<file path="src/rtl/move_scheduler_pkg.sv">
// Shared definitions for the move scheduler: move codes, FSM encoding, level width and
// the gravity period helper.
package move_scheduler_pkg;

    localparam int unsigned LEVEL_W = 3;

    localparam logic [1:0] CODE_DOWN  = 2'b00;
    localparam logic [1:0] CODE_LEFT  = 2'b01;
    localparam logic [1:0] CODE_RIGHT = 2'b10;
    localparam logic [1:0] CODE_ROT   = 2'b11;

    typedef enum logic [1:0] {
        StIdle,
        StIssue,
        StWait,
        StResolve
    } state_t;

    typedef enum logic [1:0] {
        ResApply,
        ResRevert,
        ResSpawn
    } result_t;

    // Gravity period for a level: base minus level*step, never below one step.
    function automatic logic [23:0] gravity_period(input logic [LEVEL_W-1:0] lvl,
                                                   input logic [23:0]        base,
                                                   input logic [23:0]        step);
        logic [27:0] red;
        red = 28'(lvl) * 28'(step);
        if ({4'b0, base} < red + {4'b0, step}) begin
            return step;
        end
        return base - red[23:0];
    endfunction

endpackage

</file>
<file path="src/rtl/move_scheduler_if.sv">
// Playfield link: request/proposal from the scheduler, responses, score feed and outcome pulses.
interface move_scheduler_if;
    logic        movement_request;
    logic        movement_intent;
    logic [1:0]  propose_code;
    logic        propose_valid;
    logic        move_apply;
    logic        move_revert;
    logic        piece_spawn;
    logic        movement_commit;
    logic        movement_declined;
    logic        movement_steal;
    logic [15:0] scorewire;

    modport master (
        output movement_request, movement_intent, propose_code, propose_valid,
        output move_apply, move_revert, piece_spawn,
        input  movement_commit, movement_declined, movement_steal, scorewire
    );

    modport slave (
        input  movement_request, movement_intent, propose_code, propose_valid,
        input  move_apply, move_revert, piece_spawn,
        output movement_commit, movement_declined, movement_steal, scorewire
    );
endinterface

</file>
<file path="src/rtl/move_scheduler_gravity_timer.sv">
// Gravity timer: free-running counter against a level-dependent period, emitting a one-cycle
// tick. With SOFT_DROP_EN defined, holding btn_down adds a tick every GRAVITY_STEP/4 cycles;
// without it btn_down is ignored and the soft-drop counter does not exist.
module move_scheduler_gravity_timer
    import move_scheduler_pkg::*;
#(
    parameter logic [23:0] GRAVITY_BASE = 24'd6000000,
    parameter logic [23:0] GRAVITY_STEP = 24'd700000
) (
    input  logic               clk,
    input  logic               reset,
    input  logic [LEVEL_W-1:0] level,
    input  logic               clear,
    input  logic               btn_down,
    output logic               tick
);
    logic [23:0] period;
    logic [23:0] cnt_q, cnt_d;
    logic        grav_tick;

    assign period = gravity_period(level, GRAVITY_BASE, GRAVITY_STEP);
    // >= so a level-up that shrinks the period below the running count fires straight away.
    assign grav_tick = (cnt_q >= period - 24'd1);

    // Count up, reload on expiry or when the playfield steals the piece.
    always_comb begin
        cnt_d = cnt_q + 24'd1;
        if (clear || grav_tick) begin
            cnt_d = '0;
        end
    end

    // Gravity counter register.
    always_ff @(posedge clk) begin
        if (!reset) begin
            cnt_q <= '0;
        end else begin
            cnt_q <= cnt_d;
        end
    end

`ifdef SOFT_DROP_EN
    localparam logic [23:0] SoftPeriod = ((GRAVITY_STEP >> 2) == 24'd0) ? 24'd1 :
                                         (GRAVITY_STEP >> 2);
    logic [23:0] soft_q, soft_d;
    logic        soft_tick;

    assign soft_tick = btn_down && (soft_q >= SoftPeriod - 24'd1);

    // Soft-drop counter runs only while the button is held.
    always_comb begin
        soft_d = soft_q + 24'd1;
        if (!btn_down || soft_tick || clear) begin
            soft_d = '0;
        end
    end

    // Soft-drop counter register.
    always_ff @(posedge clk) begin
        if (!reset) begin
            soft_q <= '0;
        end else begin
            soft_q <= soft_d;
        end
    end

    assign tick = (grav_tick || soft_tick) && !clear;
`else
    logic unused_btn_down;
    assign unused_btn_down = btn_down;
    assign tick = grav_tick && !clear;
`endif

endmodule

</file>
<file path="src/rtl/move_scheduler.sv">
// move_scheduler: arbitrates gravity and player move requests towards the playfield, waits
// for its response and turns it into apply / revert / spawn pulses; tracks score and level.
// Build option SOFT_DROP_EN enables btn_down soft drop inside the gravity timer.
module move_scheduler
    import move_scheduler_pkg::*;
#(
    parameter logic [23:0] GRAVITY_BASE = 24'd6000000,
    parameter logic [23:0] GRAVITY_STEP = 24'd700000,
    parameter logic [15:0] LEVEL_POINTS = 16'd400,
    parameter logic [5:0]  RESP_TIMEOUT = 6'd31
) (
    input  logic               clk,
    input  logic               reset,
    input  logic               core_busy,
    input  logic               btn_left,
    input  logic               btn_right,
    input  logic               btn_rot,
    input  logic               btn_down,
    move_scheduler_if.master   pf,
    output logic [LEVEL_W-1:0] level,
    output logic               timeout_err
);
    state_t             state_q, state_d;
    result_t            res_q, res_d;
    logic [1:0]         code_q, code_d;
    logic               intent_q, intent_d;
    logic [5:0]         wait_q, wait_d;
    logic               timeout_q, timeout_d;
    logic               grav_pend_q, grav_pend_d;
    logic               rot_pend_q, rot_pend_d;
    logic               left_pend_q, left_pend_d;
    logic               right_pend_q, right_pend_d;
    logic [2:0]         btn_prev_q;
    logic               rot_rise, left_rise, right_rise;
    logic [16:0]        accum_q, accum_d, score_sum, level_raw;
    logic [LEVEL_W-1:0] level_q, level_d;
    logic               grav_tick, steal_clear;

    assign steal_clear = (state_q == StResolve) && (res_q == ResSpawn);

    move_scheduler_gravity_timer #(
        .GRAVITY_BASE (GRAVITY_BASE),
        .GRAVITY_STEP (GRAVITY_STEP)
    ) u_gravity_timer (
        .clk      (clk),
        .reset    (reset),
        .level    (level_q),
        .clear    (steal_clear),
        .btn_down (btn_down),
        .tick     (grav_tick)
    );

    assign rot_rise   = btn_rot   & ~btn_prev_q[2];
    assign left_rise  = btn_left  & ~btn_prev_q[1];
    assign right_rise = btn_right & ~btn_prev_q[0];

    // Request arbitration, response wait and resolution; pending latches merge repeat events.
    always_comb begin
        state_d      = state_q;
        res_d        = res_q;
        code_d       = code_q;
        intent_d     = intent_q;
        wait_d       = wait_q;
        timeout_d    = timeout_q;
        grav_pend_d  = grav_pend_q  | grav_tick;
        rot_pend_d   = rot_pend_q   | rot_rise;
        left_pend_d  = left_pend_q  | left_rise;
        right_pend_d = right_pend_q | right_rise;
        unique case (state_q)
            StIdle: begin
                if (!core_busy && (grav_pend_q || rot_pend_q || left_pend_q || right_pend_q)) begin
                    state_d  = StIssue;
                    wait_d   = '0;
                    intent_d = 1'b1;
                    if (grav_pend_q) begin
                        code_d      = CODE_DOWN;
                        intent_d    = 1'b0;
                        grav_pend_d = grav_tick;
                    end else if (rot_pend_q) begin
                        code_d     = CODE_ROT;
                        rot_pend_d = rot_rise;
                    end else if (left_pend_q) begin
                        code_d      = CODE_LEFT;
                        left_pend_d = left_rise;
                    end else begin
                        code_d       = CODE_RIGHT;
                        right_pend_d = right_rise;
                    end
                end
            end
            StIssue: begin
                state_d = StWait;
            end
            StWait: begin
                if (pf.movement_steal) begin
                    res_d   = ResSpawn;
                    state_d = StResolve;
                end else if (pf.movement_declined) begin
                    res_d   = ResRevert;
                    state_d = StResolve;
                end else if (pf.movement_commit) begin
                    res_d   = ResApply;
                    state_d = StResolve;
                end else begin
                    wait_d = wait_q + 6'd1;
                    if (wait_d >= RESP_TIMEOUT) begin
                        res_d     = ResRevert;
                        timeout_d = 1'b1;
                        state_d   = StResolve;
                    end
                end
            end
            StResolve: begin
                state_d = StIdle;
                // A new piece makes every queued move stale.
                if (res_q == ResSpawn) begin
                    grav_pend_d  = 1'b0;
                    rot_pend_d   = 1'b0;
                    left_pend_d  = 1'b0;
                    right_pend_d = 1'b0;
                end
            end
            default: begin
                state_d = StIdle;
            end
        endcase
    end

    // Saturating score accumulator; level follows one cycle after a nonzero increment.
    assign score_sum = accum_q + {1'b0, pf.scorewire};
    always_comb begin
        accum_d   = (score_sum > 17'h0FFFF) ? 17'h0FFFF : score_sum;
        level_raw = accum_d / {1'b0, LEVEL_POINTS};
        level_d   = level_q;
        if (pf.scorewire != 16'd0) begin
            level_d = (level_raw > 17'd7) ? 3'd7 : level_raw[2:0];
        end
    end

    // State, pending latches, score and sticky error registers.
    always_ff @(posedge clk) begin
        if (!reset) begin
            state_q      <= StIdle;
            res_q        <= ResApply;
            code_q       <= CODE_DOWN;
            intent_q     <= 1'b0;
            wait_q       <= '0;
            timeout_q    <= 1'b0;
            grav_pend_q  <= 1'b0;
            rot_pend_q   <= 1'b0;
            left_pend_q  <= 1'b0;
            right_pend_q <= 1'b0;
            btn_prev_q   <= '0;
            accum_q      <= '0;
            level_q      <= '0;
        end else begin
            state_q      <= state_d;
            res_q        <= res_d;
            code_q       <= code_d;
            intent_q     <= intent_d;
            wait_q       <= wait_d;
            timeout_q    <= timeout_d;
            grav_pend_q  <= grav_pend_d;
            rot_pend_q   <= rot_pend_d;
            left_pend_q  <= left_pend_d;
            right_pend_q <= right_pend_d;
            btn_prev_q   <= {btn_rot, btn_left, btn_right};
            accum_q      <= accum_d;
            level_q      <= level_d;
        end
    end

    // Outputs decoded from registered state only.
    always_comb begin
        pf.movement_request = (state_q == StIssue);
        pf.propose_valid    = (state_q != StIdle);
        pf.propose_code     = pf.propose_valid ? code_q : CODE_DOWN;
        pf.movement_intent  = pf.propose_valid && intent_q;
        pf.move_apply       = (state_q == StResolve) && (res_q == ResApply);
        pf.move_revert      = (state_q == StResolve) && (res_q == ResRevert);
        pf.piece_spawn      = steal_clear;
        level               = level_q;
        timeout_err         = timeout_q;
    end

endmodule
</file>
<file path="src/flat_wrapper.sv">
// flat-port wrapper written by rule: the top's interface ports become plain ports
module move_scheduler_flat import move_scheduler_pkg::*;
#(
    parameter logic [23:0] GRAVITY_BASE = 24'd6000000,
    parameter logic [23:0] GRAVITY_STEP = 24'd700000,
    parameter logic [15:0] LEVEL_POINTS = 16'd400,
    parameter logic [5:0]  RESP_TIMEOUT = 6'd31
)
  (clk, reset, core_busy, btn_left, btn_right, btn_rot, btn_down, level, timeout_err, pf_movement_request, pf_movement_intent, pf_propose_code, pf_propose_valid, pf_move_apply, pf_move_revert, pf_piece_spawn, pf_movement_commit, pf_movement_declined, pf_movement_steal, pf_scorewire);
  move_scheduler_if pf_i ();
  input  logic clk;
  input  logic reset;
  input  logic core_busy;
  input  logic btn_left;
  input  logic btn_right;
  input  logic btn_rot;
  input  logic btn_down;
  output logic [LEVEL_W-1:0] level;
  output logic timeout_err;
  output wire logic [$bits(pf_i.movement_request)-1:0] pf_movement_request;
  output wire logic [$bits(pf_i.movement_intent)-1:0] pf_movement_intent;
  output wire logic [$bits(pf_i.propose_code)-1:0] pf_propose_code;
  output wire logic [$bits(pf_i.propose_valid)-1:0] pf_propose_valid;
  output wire logic [$bits(pf_i.move_apply)-1:0] pf_move_apply;
  output wire logic [$bits(pf_i.move_revert)-1:0] pf_move_revert;
  output wire logic [$bits(pf_i.piece_spawn)-1:0] pf_piece_spawn;
  input wire logic [$bits(pf_i.movement_commit)-1:0] pf_movement_commit;
  input wire logic [$bits(pf_i.movement_declined)-1:0] pf_movement_declined;
  input wire logic [$bits(pf_i.movement_steal)-1:0] pf_movement_steal;
  input wire logic [$bits(pf_i.scorewire)-1:0] pf_scorewire;
  assign pf_movement_request = pf_i.movement_request;
  assign pf_movement_intent = pf_i.movement_intent;
  assign pf_propose_code = pf_i.propose_code;
  assign pf_propose_valid = pf_i.propose_valid;
  assign pf_move_apply = pf_i.move_apply;
  assign pf_move_revert = pf_i.move_revert;
  assign pf_piece_spawn = pf_i.piece_spawn;
  assign pf_i.movement_commit = pf_movement_commit;
  assign pf_i.movement_declined = pf_movement_declined;
  assign pf_i.movement_steal = pf_movement_steal;
  assign pf_i.scorewire = pf_scorewire;
  move_scheduler #(.GRAVITY_BASE(GRAVITY_BASE), .GRAVITY_STEP(GRAVITY_STEP), .LEVEL_POINTS(LEVEL_POINTS), .RESP_TIMEOUT(RESP_TIMEOUT)) u_core (.clk(clk), .reset(reset), .core_busy(core_busy), .btn_left(btn_left), .btn_right(btn_right), .btn_rot(btn_rot), .btn_down(btn_down), .pf(pf_i), .level(level), .timeout_err(timeout_err));
endmodule
</file>
<file path="config.mk">
export PLATFORM = ihp-sg13g2
export DESIGN_NAME = move_scheduler_flat
export DESIGN_NICKNAME = d
export VERILOG_FILES = /design/src/rtl/move_scheduler_pkg.sv /design/src/rtl/move_scheduler_if.sv /design/src/rtl/move_scheduler_gravity_timer.sv /design/src/rtl/move_scheduler.sv /design/src/flat_wrapper.sv
export SDC_FILE = /design/constraint.sdc
export NUM_CORES = 1
export LEC_CHECK = 0
export BUFFER_PORTS_ARGS = -buffer_cell sg13g2_buf_2
export CAP_MARGIN = 25
export CELL_PAD_IN_SITES_DETAIL_PLACEMENT = 1
export CELL_PAD_IN_SITES_GLOBAL_PLACEMENT = 1
export CORE_MARGIN = 25
export CORE_UTILIZATION = 31
export CTS_BUF_LIST = sg13g2_buf_2 sg13g2_buf_4 sg13g2_buf_8
export DETAILED_ROUTE_END_ITERATION = 10
export PLACE_DENSITY = 0.67
export SLEW_MARGIN = 25
export SYNTH_ARGS = -nofsm -noshare
export SYNTH_HDL_FRONTEND = slang
export SYNTH_SLANG_ARGS = --single-unit
</file>
<file path="constraint.sdc">
create_clock -name clk -period 3.8 [get_ports clk]
set_input_delay 0.19 -clock clk [delete_from_list [all_inputs] [get_ports clk]]
set_output_delay 0.19 -clock clk [all_outputs]
set_load 0.02 [all_outputs]
</file>
<file path="ihp-sg13g2_excerpts/config.mk">
# Some lines of ihp-sg13g2/config.mk
# The design's config.mk overrides what is set with ?=.
export DONT_USE_CELLS += \
sg13g2_lgcp_1 \
sg13g2_sighold \
sg13g2_slgcp_1 \
sg13g2_dfrbp_2
export IO_PLACER_V ?= Metal2
export IO_PLACER_H ?= Metal3
export MIN_ROUTING_LAYER    ?= Metal2
export MAX_ROUTING_LAYER    ?= Metal5
</file>
<file path="ihp-sg13g2_excerpts/tech.lef">
# Some lines of ihp-sg13g2/lef/sg13g2_tech.lef
LAYER Metal2
  TYPE ROUTING ;
  DIRECTION VERTICAL ;
  PITCH 0.48 ;
  WIDTH 0.20 ;
END Metal2
LAYER Metal3
  TYPE ROUTING ;
  DIRECTION HORIZONTAL ;
  PITCH 0.42 ;
  WIDTH 0.20 ;
END Metal3
LAYER Metal4
  TYPE ROUTING ;
  DIRECTION VERTICAL ;
  PITCH 0.48 ;
  WIDTH 0.20 ;
END Metal4
LAYER Metal5
  TYPE ROUTING ;
  DIRECTION HORIZONTAL ;
  PITCH 0.42 ;
  WIDTH 0.20 ;
END Metal5
# Some lines of ihp-sg13g2/lef/sg13g2_stdcell.lef
SITE CoreSite
  CLASS CORE ;
  SIZE 0.48 BY 3.78 ;
END CoreSite
</file>
<file path="ihp-sg13g2_excerpts/setRC.tcl">
# Some lines of ihp-sg13g2/setRC.tcl
# kohm/um and pF/um, for estimates until the routed wires are extracted.
set_layer_rc -layer Metal2 -resistance 2.53519E-03 -capacitance 1.69121E-04
set_layer_rc -layer Metal3 -resistance 1.54329E-03 -capacitance 1.82832E-04
set_layer_rc -layer Metal4 -resistance 6.31424E-04 -capacitance 1.66454E-04
set_layer_rc -layer Metal5 -resistance 6.84051E-04 -capacitance 8.57431E-05
set_wire_rc -signal -resistance 2.07259E-03 -capacitance 1.73072E-04
set_wire_rc -clock -resistance 2.48603E-03 -capacitance 1.44812E-04
</file>
<file path="ihp-sg13g2_excerpts/cells.lib">
/* Parts of the Liberty data used for synthesis and timing (excerpt, values as in the source). It
   holds, for a selection of cell families, the type with the most total area after synthesis (run
   1). It also covers part of the worst setup path after synthesis (run 1). Delay tables are given
   for some arcs of that path, cut to the rows and columns near its slews and loads. Of an arc's
   conditions, only those that set its delay on the path are kept. Further tables are examples, with
   their first few index points only. Other cells, attributes and tables are omitted. */
/* ihp-sg13g2/lib/sg13g2_stdcell_typ_1p20V_25C.lib */
library (sg13g2_stdcell_typ_1p20V_25C) {
  delay_model : table_lookup;
  capacitive_load_unit (1,pf);
  leakage_power_unit : "1pW";
  time_unit : "1ns";
  voltage_unit : "1V";
  nom_temperature : 25;
  nom_voltage : 1.2;
  operating_conditions (sg13g2_stdcell_typ_1p20V_25C) {
    process : 1;
    temperature : 25;
    voltage : 1.2;
  }
  power_lut_template (POWER_7x7ds1) {
    variable_1 : input_transition_time;
    variable_2 : total_output_net_capacitance;
  }
  lu_table_template (TIMING_DELAY_7x7ds1) {
    variable_1 : input_net_transition;
    variable_2 : total_output_net_capacitance;
  }
  power_lut_template (passive_POWER_7x1ds1) {
    variable_1 : input_transition_time;
  }
  cell (sg13g2_a21oi_1) {
    area : 9.072;
    cell_leakage_power : 114.477;
    pin (Y) {
      direction : "output";
      function : "!((A1*A2)+B1)";
    }
    pin (A1) {
      direction : "input";
      capacitance : 0.00301392;
    }
    pin (A2) {
      direction : "input";
      capacitance : 0.00304949;
    }
    pin (B1) {
      direction : "input";
      capacitance : 0.00287829;
    }
  }
  cell (sg13g2_a22oi_1) {
    area : 10.8486;
    pin (Y) {
      direction : "output";
      function : "!((A1*A2)+(B1*B2))";
      timing () {
        related_pin : "A1";
        timing_sense : negative_unate;
        timing_type : combinational;
        when : "(A2 * B1)";
        cell_rise (TIMING_DELAY_7x7ds1) {
          index_1 ("0.0186, 0.0966, 0.174");
          index_2 ("0.001, 0.0234");
          values ( \
            "0.0540753, 0.18555", \
            "0.082028, 0.218856", \
            "0.0986505, 0.246579" \
          );
        }
      }
    }
    pin (A1) {
      direction : "input";
      capacitance : 0.00310361;
    }
    pin (A2) {
      direction : "input";
      capacitance : 0.00309569;
    }
    pin (B1) {
      direction : "input";
      capacitance : 0.00303787;
    }
    pin (B2) {
      direction : "input";
      capacitance : 0.00301539;
    }
  }
  cell (sg13g2_and3_1) {
    area : 12.7008;
    pin (X) {
      direction : "output";
      function : "(A*B*C)";
      timing () {
        related_pin : "C";
        timing_sense : positive_unate;
        timing_type : combinational;
        cell_rise (TIMING_DELAY_7x7ds1) {
          index_1 ("0.174, 0.3294");
          index_2 ("0.001, 0.0234");
          values ( \
            "0.152779, 0.230248", \
            "0.18448, 0.264937" \
          );
        }
      }
    }
    pin (A) {
      direction : "input";
      capacitance : 0.00253572;
    }
    pin (B) {
      direction : "input";
      capacitance : 0.00251441;
    }
    pin (C) {
      direction : "input";
      capacitance : 0.00252248;
    }
  }
  cell (sg13g2_buf_4) {
    area : 14.5152;
    pin (X) {
      direction : "output";
      function : "A";
      timing () {
        related_pin : "A";
        timing_sense : positive_unate;
        timing_type : combinational;
        cell_fall (TIMING_DELAY_7x7ds1) {
          index_1 ("0.0186, 0.0966");
          index_2 ("0.001, 0.0936, 0.156");
          values ( \
            "0.0624446, 0.126646, 0.162059", \
            "0.0998451, 0.165055, 0.200625" \
          );
        }
      }
    }
    pin (A) {
      direction : "input";
      capacitance : 0.00370215;
    }
  }
  cell (sg13g2_dfrbpq_1) {
    area : 48.9888;
    cell_leakage_power : 510.516;
    pin (Q) {
      direction : "output";
      function : "IQ";
      timing () {
        related_pin : "CLK";
        timing_sense : non_unate;
        timing_type : rising_edge;
        cell_fall (TIMING_DELAY_7x7ds1) {
          index_1 ("0.0186, 0.0966");
          index_2 ("0.001, 0.0234, 0.039");
          values ( \
            "0.154285, 0.209118, 0.243731", \
            "0.191894, 0.246853, 0.281603" \
          );
        }
      }
    }
    pin (CLK) {
      direction : "input";
      capacitance : 0.00276968;
      internal_power () {
        rise_power (passive_POWER_7x1ds1) {
          index_1 ("0.0186, 0.0966, 0.174");
          values ( \
            "0.0110468, 0.0106605, 0.0106869" \
          );
        }
      }
    }
    pin (D) {
      direction : "input";
      capacitance : 0.00141962;
    }
    pin (RESET_B) {
      direction : "input";
      capacitance : 0.00508666;
    }
    ff (IQ,IQN) {
      clear : "RESET_B'";
      clocked_on : "CLK";
      next_state : "D";
    }
  }
  cell (sg13g2_nor2_1) {
    area : 7.2576;
    cell_leakage_power : 82.9235;
    pin (Y) {
      direction : "output";
      function : "!(A+B)";
      internal_power () {
        related_pin : "B";
        rise_power (POWER_7x7ds1) {
          index_1 ("0.0186, 0.0966");
          index_2 ("0.001, 0.0234");
          values ( \
            "0.00214703, 0.00254861", \
            "0.00206685, 0.00230515" \
          );
        }
      }
    }
    pin (A) {
      direction : "input";
      capacitance : 0.00304068;
    }
    pin (B) {
      direction : "input";
      capacitance : 0.00291906;
    }
  }
  cell (sg13g2_o21ai_1) {
    area : 9.072;
    cell_leakage_power : 126.64;
    pin (Y) {
      direction : "output";
      function : "!((A1+A2)*B1)";
    }
    pin (A1) {
      direction : "input";
      capacitance : 0.00337155;
    }
    pin (A2) {
      direction : "input";
      capacitance : 0.0033406;
    }
    pin (B1) {
      direction : "input";
      capacitance : 0.00320963;
    }
  }
  cell (sg13g2_xnor2_1) {
    area : 14.5152;
    cell_leakage_power : 194.767;
    pin (Y) {
      direction : "output";
      function : "!(A^B)";
    }
    pin (A) {
      direction : "input";
      capacitance : 0.00562179;
    }
    pin (B) {
      direction : "input";
      capacitance : 0.00508831;
    }
  }
}
</file>
# == The excerpt's cells in the synthesized netlist (run 1) ==
# synth_cells_by_type
cell,count,total_area_um2
dfrbpq_1,64,3135.3
nor2_1,111,805.6
a21oi_1,72,653.2
o21ai_1,70,635.0
xnor2_1,34,493.5
buf_4,25,362.9
a22oi_1,21,227.8
and3_1,14,177.8
other types (36),508,5308.9
all cells,919,11800.1

# == Worst setup path after synthesis (run 1), arc by arc ==
# Ideal clock, no wire load.
# synth_launch
path_type,flip-flop to flip-flop
launch_clock_arrival_ns,0.0000
# synth_arcs
cell,arc,edges,in_slew_ns,output_load_pF,arc_delay_ns,out_arrival_ns
dfrbpq_1,CLK -> Q,rise -> fall,0.0000,0.0168,0.1839,0.1839
buf_16,A -> X,fall -> fall,0.0597,0.0273,0.0874,0.2712
a21oi_2,A2 -> Y,fall -> rise,0.0225,0.0087,0.0750,0.3462
a22oi_1,A2 -> Y,rise -> fall,0.0620,0.0090,0.1004,0.4467
a221oi_1,A2 -> Y,fall -> rise,0.0808,0.0115,0.2370,0.6837
nor4_1,C -> Y,rise -> fall,0.2117,0.0026,0.0885,0.7721
or4_1,A -> X,fall -> fall,0.0577,0.0088,0.2296,1.0017
a21o_1,A2 -> X,fall -> fall,0.0604,0.0036,0.1247,1.1264
buf_4,A -> X,fall -> fall,0.0301,0.0206,0.0816,1.2080
a221oi_1,A1 -> Y,fall -> rise,0.0310,0.0097,0.1891,1.3971
a221oi_1,A2 -> Y,rise -> fall,0.1888,0.0036,0.1286,1.5257
buf_4,A -> X,fall -> fall,0.0884,0.0160,0.1065,1.6322
[... 4 more ...],n/a,n/a,n/a,n/a,n/a,n/a
buf_4,A -> X,fall -> fall,0.0759,0.0230,0.1054,2.3034
or2_1,A -> X,fall -> fall,0.0341,0.0084,0.1200,2.4235
buf_8,A -> X,fall -> fall,0.0439,0.0190,0.0814,2.5049
a221oi_1,A1 -> Y,fall -> rise,0.0236,0.0039,0.1342,2.6391
buf_4,A -> X,rise -> rise,0.1187,0.0250,0.1411,2.7802
mux2_2,S -> X,rise -> fall,0.0458,0.0111,0.1889,2.9691
and4_1,A -> X,fall -> fall,0.0488,0.0058,0.0898,3.0588
nor4_2,A -> Y,fall -> rise,0.0330,0.0149,0.1995,3.2584
and3_1,C -> X,rise -> rise,0.1906,0.0058,0.1727,3.4310
nor3_2,B -> Y,rise -> fall,0.0449,0.0053,0.0408,3.4718
a22oi_1,A1 -> Y,fall -> rise,0.0357,0.0062,0.0908,3.5626
a21oi_2,A2 -> Y,rise -> fall,0.0935,0.0014,0.0686,3.6312
# synth_capture
arrival_ns,3.6312
required_ns,3.6757
path_slack_ns,0.0445

==> results.md, run 1 <==
* CTS tree: built
* Synth Warn # at 1
* Syn_area_per_cell at 12.8 µm²
* Final std cell area, no fill at 14,500 µm²
* R2R setup slack at -0.28 ns
* Max-fanout violation count at 1
* Placed Area at 13,700 µm²
* Mux cell area share after synthesis at 0.0221
* Most frequent cell after synthesis: nor2_1
* Routed WL per cell at 23.1 µm
* Num Clock Sinks at 64
* Post-synth top area share at 0.266
* Startpoint Class: flip-flop
* Clock-pin slew on the worst setup and hold paths at about 0.030 ns
* Hold buffer count at CTS at 0
* Max Clock Freq at about 0.25 GHz
* Clock buffer depth at 2
* R2r endpoint: u_core.level[0]
* DR WL Metal3 at approximately 12,000 µm
* Worst Path Max Fanout at 6
* Largest family of logic cells by synthesized area: simple AND/OR/NAND/NOR gates
* Clock skew at between 0.015 and 0.02 ns
* Diodes inserted at 0
* Max incr delay on CP at 0.30 ns
* Simple-Gate Fraction of Synth Area at 0.326
* Remaining antenna violation count at 0
* Num CTS Buffers at 17
* Initial core utilization at 0.315
* Die area at 60,100 µm²
* Drt initial violations at 387
* WL Metal2 at 16,600 µm
* First-pass GRT wire length at 47,600 µm
* Post-Synthesis Cells at between 900 and 1,000
* Pre-Repair DR Iteration Count at 5
* CTS root buf: buf_8
* Vias in the first global route at 7,580
* FF+latch count, synth at 64
* Pin count of the biggest net entering global routing at 17
* Routed via count at roughly 7,300
* Synth cell types at 44
* Final WL at 29,500 µm
* Skew-Pair Late Insertion Delay at 0.24 ns
* Hold Slack at 0.118 ns
* MaxCap Viol Count at 0
* Worst-Margin Slew at 0.508 ns
* Final Hold Vio Count at 0
* Area delta synth->final at 23.2%
* # IOs at 38
* Final GP Congestion at 0.481
* Metal4 wire len at 590 µm
* Setup Total Neg Slack at -0.641 ns
* Die Y-Extent at approximately 250 µm
* Row cnt at 51
* Grt ovf at 0
* Path type of the worst setup path: flip-flop to flip-flop
* CORE AREA at around 37,000 µm²
* Area leader, netlist: dfrbpq_1
* Post-route setup slack at -0.280 ns
* Hold path depth at 2
* DRC at 0
* Main synth FF type: dfrbpq_1
* Hold Startpoint: btn_rot
* RSZ-0062 raised after global routing: yes
* Depth of the most critical reg-to-reg path at 29
* Vias/cell at 5.69
* Period utilisation layout at 1.07
* Status: finished, violations left
* Synth top area cells: dfrbpq_1, nor2_1, a21oi_1, o21ai_1, xnor2_1
* Share of cells above drive strength 1 at 0.117
* XOR/XNOR share of the synthesized area at 0.0689
* Min-Delay Endpoint: u_core.btn_prev_q[2]
* Port Buffer Count at 36
* Hold Path Class: input pin to flip-flop
* Compound-Gate Fraction of Synth Area at 0.206
* H-tree depth at 4
* Global Route Usage Sum at 0.0645
* # setup viols final at 3
* Die width at ~250 µm
* Min Tclk post-route at 4.08 ns
* WP data required at 3.91 ns
* Rel. slew slack at 0.797
* Max Transition Viols Final at 0
* Post-synthesis sequential area ratio at 0.266
* Reg-to-reg critical path startpoint: u_core.accum_q[4]
* Worst slack at placement at -0.288 ns
* CP most frequent cell: buf_2
* Violated checks: max-fanout violations, negative setup slack
* Post-DP HPWL at 23,100 µm
* CP Data Arrival Time at 4.19 ns
* Synthesized area at 11,800 µm²
* Fin nets at 1,304
* Slowest CP cell: a221oi_1
* Initial antenna violation count at 0
* Post-synth top cells: nor2_1, a21oi_1, o21ai_1
* Worst setup EP type: flip-flop
* Tap cell count at 0
[kinds of logic after synthesis]
family	Yosys count
simple gates	425
compound gates	229
xor+xnor	56
buf+inv	129
other cells	2
mux	14
flops	64
[repair_timing]
| item | in CTS | in global routing |
|---|---|---|
| endpoints found under the setup margin | 3 | 3 |
| setup buffers | 20 | 26 |
| pin swaps | 33 | 35 |
| resized for setup | 17 | 18 |
[how the worst max path moves through the flow]
stage | start | endpoint | slack, ns | depth (start not counted)
floorplan | u_core.accum_q[4] | u_core.level[0] | 0.04 | 27
global placement | pf_scorewire[6] | u_core.level[0] | -0.09 | 28
detailed placement | pf_scorewire[5] | u_core.level[0] | -0.29 | 29
CTS | u_core.accum_q[4] | u_core.level[0] | -0.08 | 26
global route | u_core.accum_q[4] | u_core.level[0] | -0.57 | 28
finish | u_core.accum_q[4] | u_core.level[0] | -0.28 | 29
[critical path: cells and delay by family (launching register included)]
family	cells	cell delay, ns
AOI/OAI and AO/OA	11	1.54
muxes	1	0.20
DFF	1	0.20
and+or+nand+nor	8	1.04
buffers and inverters	9	0.97
[per-stage QoR]
| step | cells | util |
|---|---|---|
| finish | 1276 | 0.388 |
| global route | 1276 | 0.388 |
| CTS | 1252 | 0.382 |
| detailed placement | 1215 | 0.365 |
| global placement | 1215 | 0.365 |
| floorplan | 982 | - |
[layout make-up]
cell class | count | area, µm²
clock buffer | 17 | 401
fill | 2959 | 22900
inverter | 37 | 201
multi-input combinational | 724 | 7420
sequential | 64 | 3140
tie | 65 | 472
timing repair buffer | 369 | 2910
[placed cells by master (no fill, tap or decap), types with 12 or more instances in the layout]
| cell type | synthesis | routed |
|---|---|---|
| and2_1 | 25 | 24 |
| xor2_1 | 22 | 22 |
| buf_1 | 49 | 287 |
| xnor2_1 | 34 | 34 |
| o21ai_1 | 70 | 70 |
| nand3_1 | 33 | 33 |
| nand4_1 | 17 | 17 |
| or2_1 | 25 | 25 |
| inv_1 | 37 | 37 |
| a22oi_1 | 21 | 21 |
| dfrbpq_1 | 64 | 62 |
| nand2b_1 | 24 | 24 |
| tiehi | 1 | 64 |
| a21oi_1 | 72 | 70 |
| buf_8 | 10 | 21 |
| and3_1 | 14 | 12 |
| nor4_1 | 20 | 18 |
| nor2_1 | 111 | 108 |
| a221oi_1 | 32 | 32 |
| nor3_1 | 35 | 34 |
| nand2_1 | 60 | 56 |
| a21o_1 | 24 | 22 |
| nor2b_1 | 26 | 26 |
| buf_2 | 6 | 74 |
[flip-flops by register name, indices dropped and copies added, names as in the netlist]
| register | cells |
|---|---|
| u_core.timeout_err | 1 |
| u_core.intent_q | 1 |
| u_core.accum_q | 16 |
| u_core.state_q | 2 |
| u_core.code_q | 2 |
| u_core.grav_pend_q | 1 |
| u_core.res_q | 2 |
| u_core.btn_prev_q | 3 |
| u_core.left_pend_q | 1 |
| u_core.level | 3 |
| u_core.rot_pend_q | 1 |
| u_core.right_pend_q | 1 |
| u_core.wait_q | 6 |
| u_core.u_gravity_timer.cnt_q | 24 |
[metal layers]
| layer | vias to the layer above | part of all wire | GRT usage |
|---|---|---|---|
| Metal5 | - | 0 | 0 |
| Metal4 | 0 | 0.020 | 0.000354 |
| Metal3 | 107 | 0.42 | 0.0986 |
| Metal2 | 3256 | 0.56 | 0.166 |
| Metal1 | 3896 | - | - |
Power of run 1 is not shown: default switching activity piles up to over one toggle a cycle in this logic, so the estimate is an artifact.
==> inputs of run 2 (changes only) <==
- SETUP_SLACK_MARGIN: default -> 0.4
==> run 2 against run 1 <==
Compared with the run above:
- the run still ends with max-fanout violations, negative setup slack unresolved
- fmax grew 0.32%
- first-iteration DRC count grew 15%
- routed wire length grew 3.6%
- clock-buffer cell count grew 15
- sequential share of layout area shrank 0.42 points
- cell count grew 2.1%
==> results.md, run 2 (same netlist as run 1, synthesis figures left out) <==
* Status: finished, violations left (unchanged)
* Violated checks: max-fanout violations, negative setup slack (unchanged)
* Clock buffer depth at 2 (unchanged)
* Die width at 245 µm (unchanged)
* Placed Cells at 1,197 (was 1,215)
* Min Tclk post-route at 4.07 ns (was 4.08 ns)
* Remaining antenna violation count at 0 (unchanged)
* Fin nets at 1,316 (was 1,304)
* Placed Area at 13,500 µm² (was 13,700 µm²)
* Clock-pin slew on the worst setup and hold paths at 0.03 ns (about the same)
* Global Route Usage Sum at 0.0650 (was 0.0645)
* Most frequent cells in the layout: buf_1, nor2_1, buf_2, o21ai_1, a21oi_1 (was buf_1, nor2_1, buf_2, a21oi_1, o21ai_1)
* WP data required at 3.91 ns (about the same)
* Max-fanout violation count at 1 (unchanged)
* Vias/cell at 5.80 (was 5.69)
* Die Y-Extent at 245 µm (unchanged)
* CP most frequent cell: buf_1 (was buf_2)
* # setup viols final at 3 (unchanged)
* Num CTS Buffers at 17 (unchanged)
* First-pass GRT wire length at 47,800 µm (was 47,600 µm)
* Share of cells above drive strength 1 at 0.147 (was 0.117)
* Routed via count at 7,561 (was 7,259)
* Die area at 60,100 µm² (unchanged)
* Rel. slew slack at 0.818 (was 0.797)
* CP Data Arrival Time at 4.17 ns (was 4.19 ns)
* Port Buffer Count at 36 (unchanged)
* Worst Path Max Fanout at 5 (was 6)
* Max Clock Freq at 0.246 GHz (was 0.245 GHz)
* Max FFs per register at 24 (unchanged)
* Worst setup path end: u_core.level[0] (unchanged)
* Top reg by flops: u_core.u_gravity_timer.cnt_q (unchanged)
* Worst setup EP type: flip-flop (unchanged)
* Post-route setup slack at -0.267 ns (was -0.280 ns)
* RSZ-0062 raised after global routing: yes (unchanged)
* CTS tree: built (unchanged)
* Final std cell area, no fill at 14,900 µm² (was 14,500 µm²)
* Final GP Congestion at 0.473 (was 0.481)
* Tap cell count at 0 (unchanged)
* R2r endpoint: u_core.level[0] (unchanged)
* Leading cell type in the layout, fill and taps excluded: buf_1 (unchanged)
* Worst-Margin Slew at 0.457 ns (was 0.508 ns)
* Routed WL per cell at 23.4 µm (was 23.1 µm)
* Vias in the first global route at 7,704 (was 7,580)
* Path type of the worst setup path: flip-flop to flip-flop (unchanged)
* Max incr delay on CP at 0.21 ns (was 0.30 ns)
* WL Metal2 at 16,900 µm (was 16,600 µm)
* Grt ovf at 0 (unchanged)
* CORE AREA at 37,500 µm² (unchanged)
* Startpoint Class: flip-flop (unchanged)
* Num Clock Sinks at 64 (unchanged)
* Layout filler cell count at 2,962 (was 2,959)
* Worst Setup SP: u_core.accum_q[4] (unchanged)
* Area delta synth->final at 25.9% (was 23.2%)
* Drt initial violations at 445 (was 387)
* Post-DP HPWL at 23,000 µm (was 23,100 µm)
* Diodes inserted at 0 (unchanged)
* Max Transition Viols Final at 0 (unchanged)
* Period utilisation layout at 1.07 (about the same)
* Metal4 wire len at 1370 µm (was 590 µm)
* Final Hold Vio Count at 0 (unchanged)
* Initial core utilization at 0.315 (unchanged)
* # IOs at 38 (unchanged)
* CTS root buf: buf_8 (unchanged)
* Hold Path Class: input pin to flip-flop (unchanged)
* H-tree depth at 4 (unchanged)
* Initial antenna violation count at 0 (unchanged)
* Row cnt at 51 (unchanged)
* Final WL at 30,500 µm (was 29,500 µm)
* Skew-Pair Late Insertion Delay at 0.24 ns (about the same)
* Pin count of the biggest net entering global routing at 17 (unchanged)
* DRC at 0 (unchanged)
* DR WL Metal3 at 12,300 µm (was 12,200 µm)
* DR top layer: Metal4 (unchanged)
* Reg-to-reg critical path startpoint: u_core.accum_q[4] (unchanged)
* MaxCap Viol Count at 0 (unchanged)
* Pre-Repair DR Iteration Count at 5 (unchanged)
* Slowest CP cell: dfrbpq_2 (was a221oi_1)
* Depth of the most critical reg-to-reg path at 44 (was 29)
* Clock skew at 0.0101 ns (was 0.0183 ns)
* Finished Layout Cells at 1,303 (was 1,276)
* R2R setup slack at -0.27 ns (was -0.28 ns)
* Top flop regs: u_core.u_gravity_timer.cnt_q: 24 flops, u_core.accum_q: 16 flops, u_core.wait_q: 6 flops (unchanged)
run 2: metal layers:
layer,track usage,vias up
Metal3,0.0958,179
Metal2,0.171,3443
Metal4,0.000991,0
Metal1,-,3939
Metal5,0,-
run 2: worst min path at each step:
stage	to	depth (start not counted)	start	slack, ns
floorplan	u_core.u_gravity_timer.cnt_q[0]	1	u_core.u_gravity_timer.cnt_q[0]	0.27
global placement	u_core.timeout_err	2	u_core.timeout_err	0.28
detailed placement	u_core.timeout_err	2	u_core.timeout_err	0.28
CTS	u_core.btn_prev_q[1]	2	btn_left	0.10
global route	u_core.btn_prev_q[1]	2	btn_left	0.11
finish	u_core.btn_prev_q[1]	2	btn_left	0.13
run 2: what timing repair did:
| action | in CTS | in global routing |
|---|---|---|
| endpoints found under the setup margin | 3 | 3 |
| hold buffers | 0 | 0 |
| pin swaps | 41 | 37 |
| resized for setup | 28 | 28 |
| setup buffers | 46 | 28 |
run 2: metrics by stage:
step / util / hold WS (ns) / setup WS [ns] / TNS [ns]
after CTS: 0.388 / 0.105 / 0.0587 / 0
final: 0.396 / 0.130 / -0.267 / -0.696
after detailed placement: 0.361 / 0.284 / -0.244 / -0.564
after global routing: 0.396 / 0.111 / -0.467 / -1.29
after global placement: 0.361 / 0.276 / -0.106 / -0.202
after floorplan: - / 0.270 / 0.0934 / 0
run 2: area by class of cell:
type	instances	area, µm²	share of cell area
Clock buffer	32	537	0.0362
Inverter	37	201	0.0136
Tie cell	65	472	0.0318
Sequential cell	64	3140	0.212
Timing Repair Buffer	381	2990	0.201
Multi-Input combinational cell	724	7510	0.506
run 2: worst max-delay path, delay by kind of cell, from the launching register on:
| family | cells | cell delay [ns] |
|---|---|---|
| AND/OR/NAND/NOR | 8 | 0.84 |
| AO/OA/AOI/OAI | 4 | 0.36 |
| XOR/XNOR | 1 | 0.15 |
| buffers and inverters | 31 | 2.40 |
| flip-flops | 1 | 0.21 |
Power of run 2 is left out for the same reason.
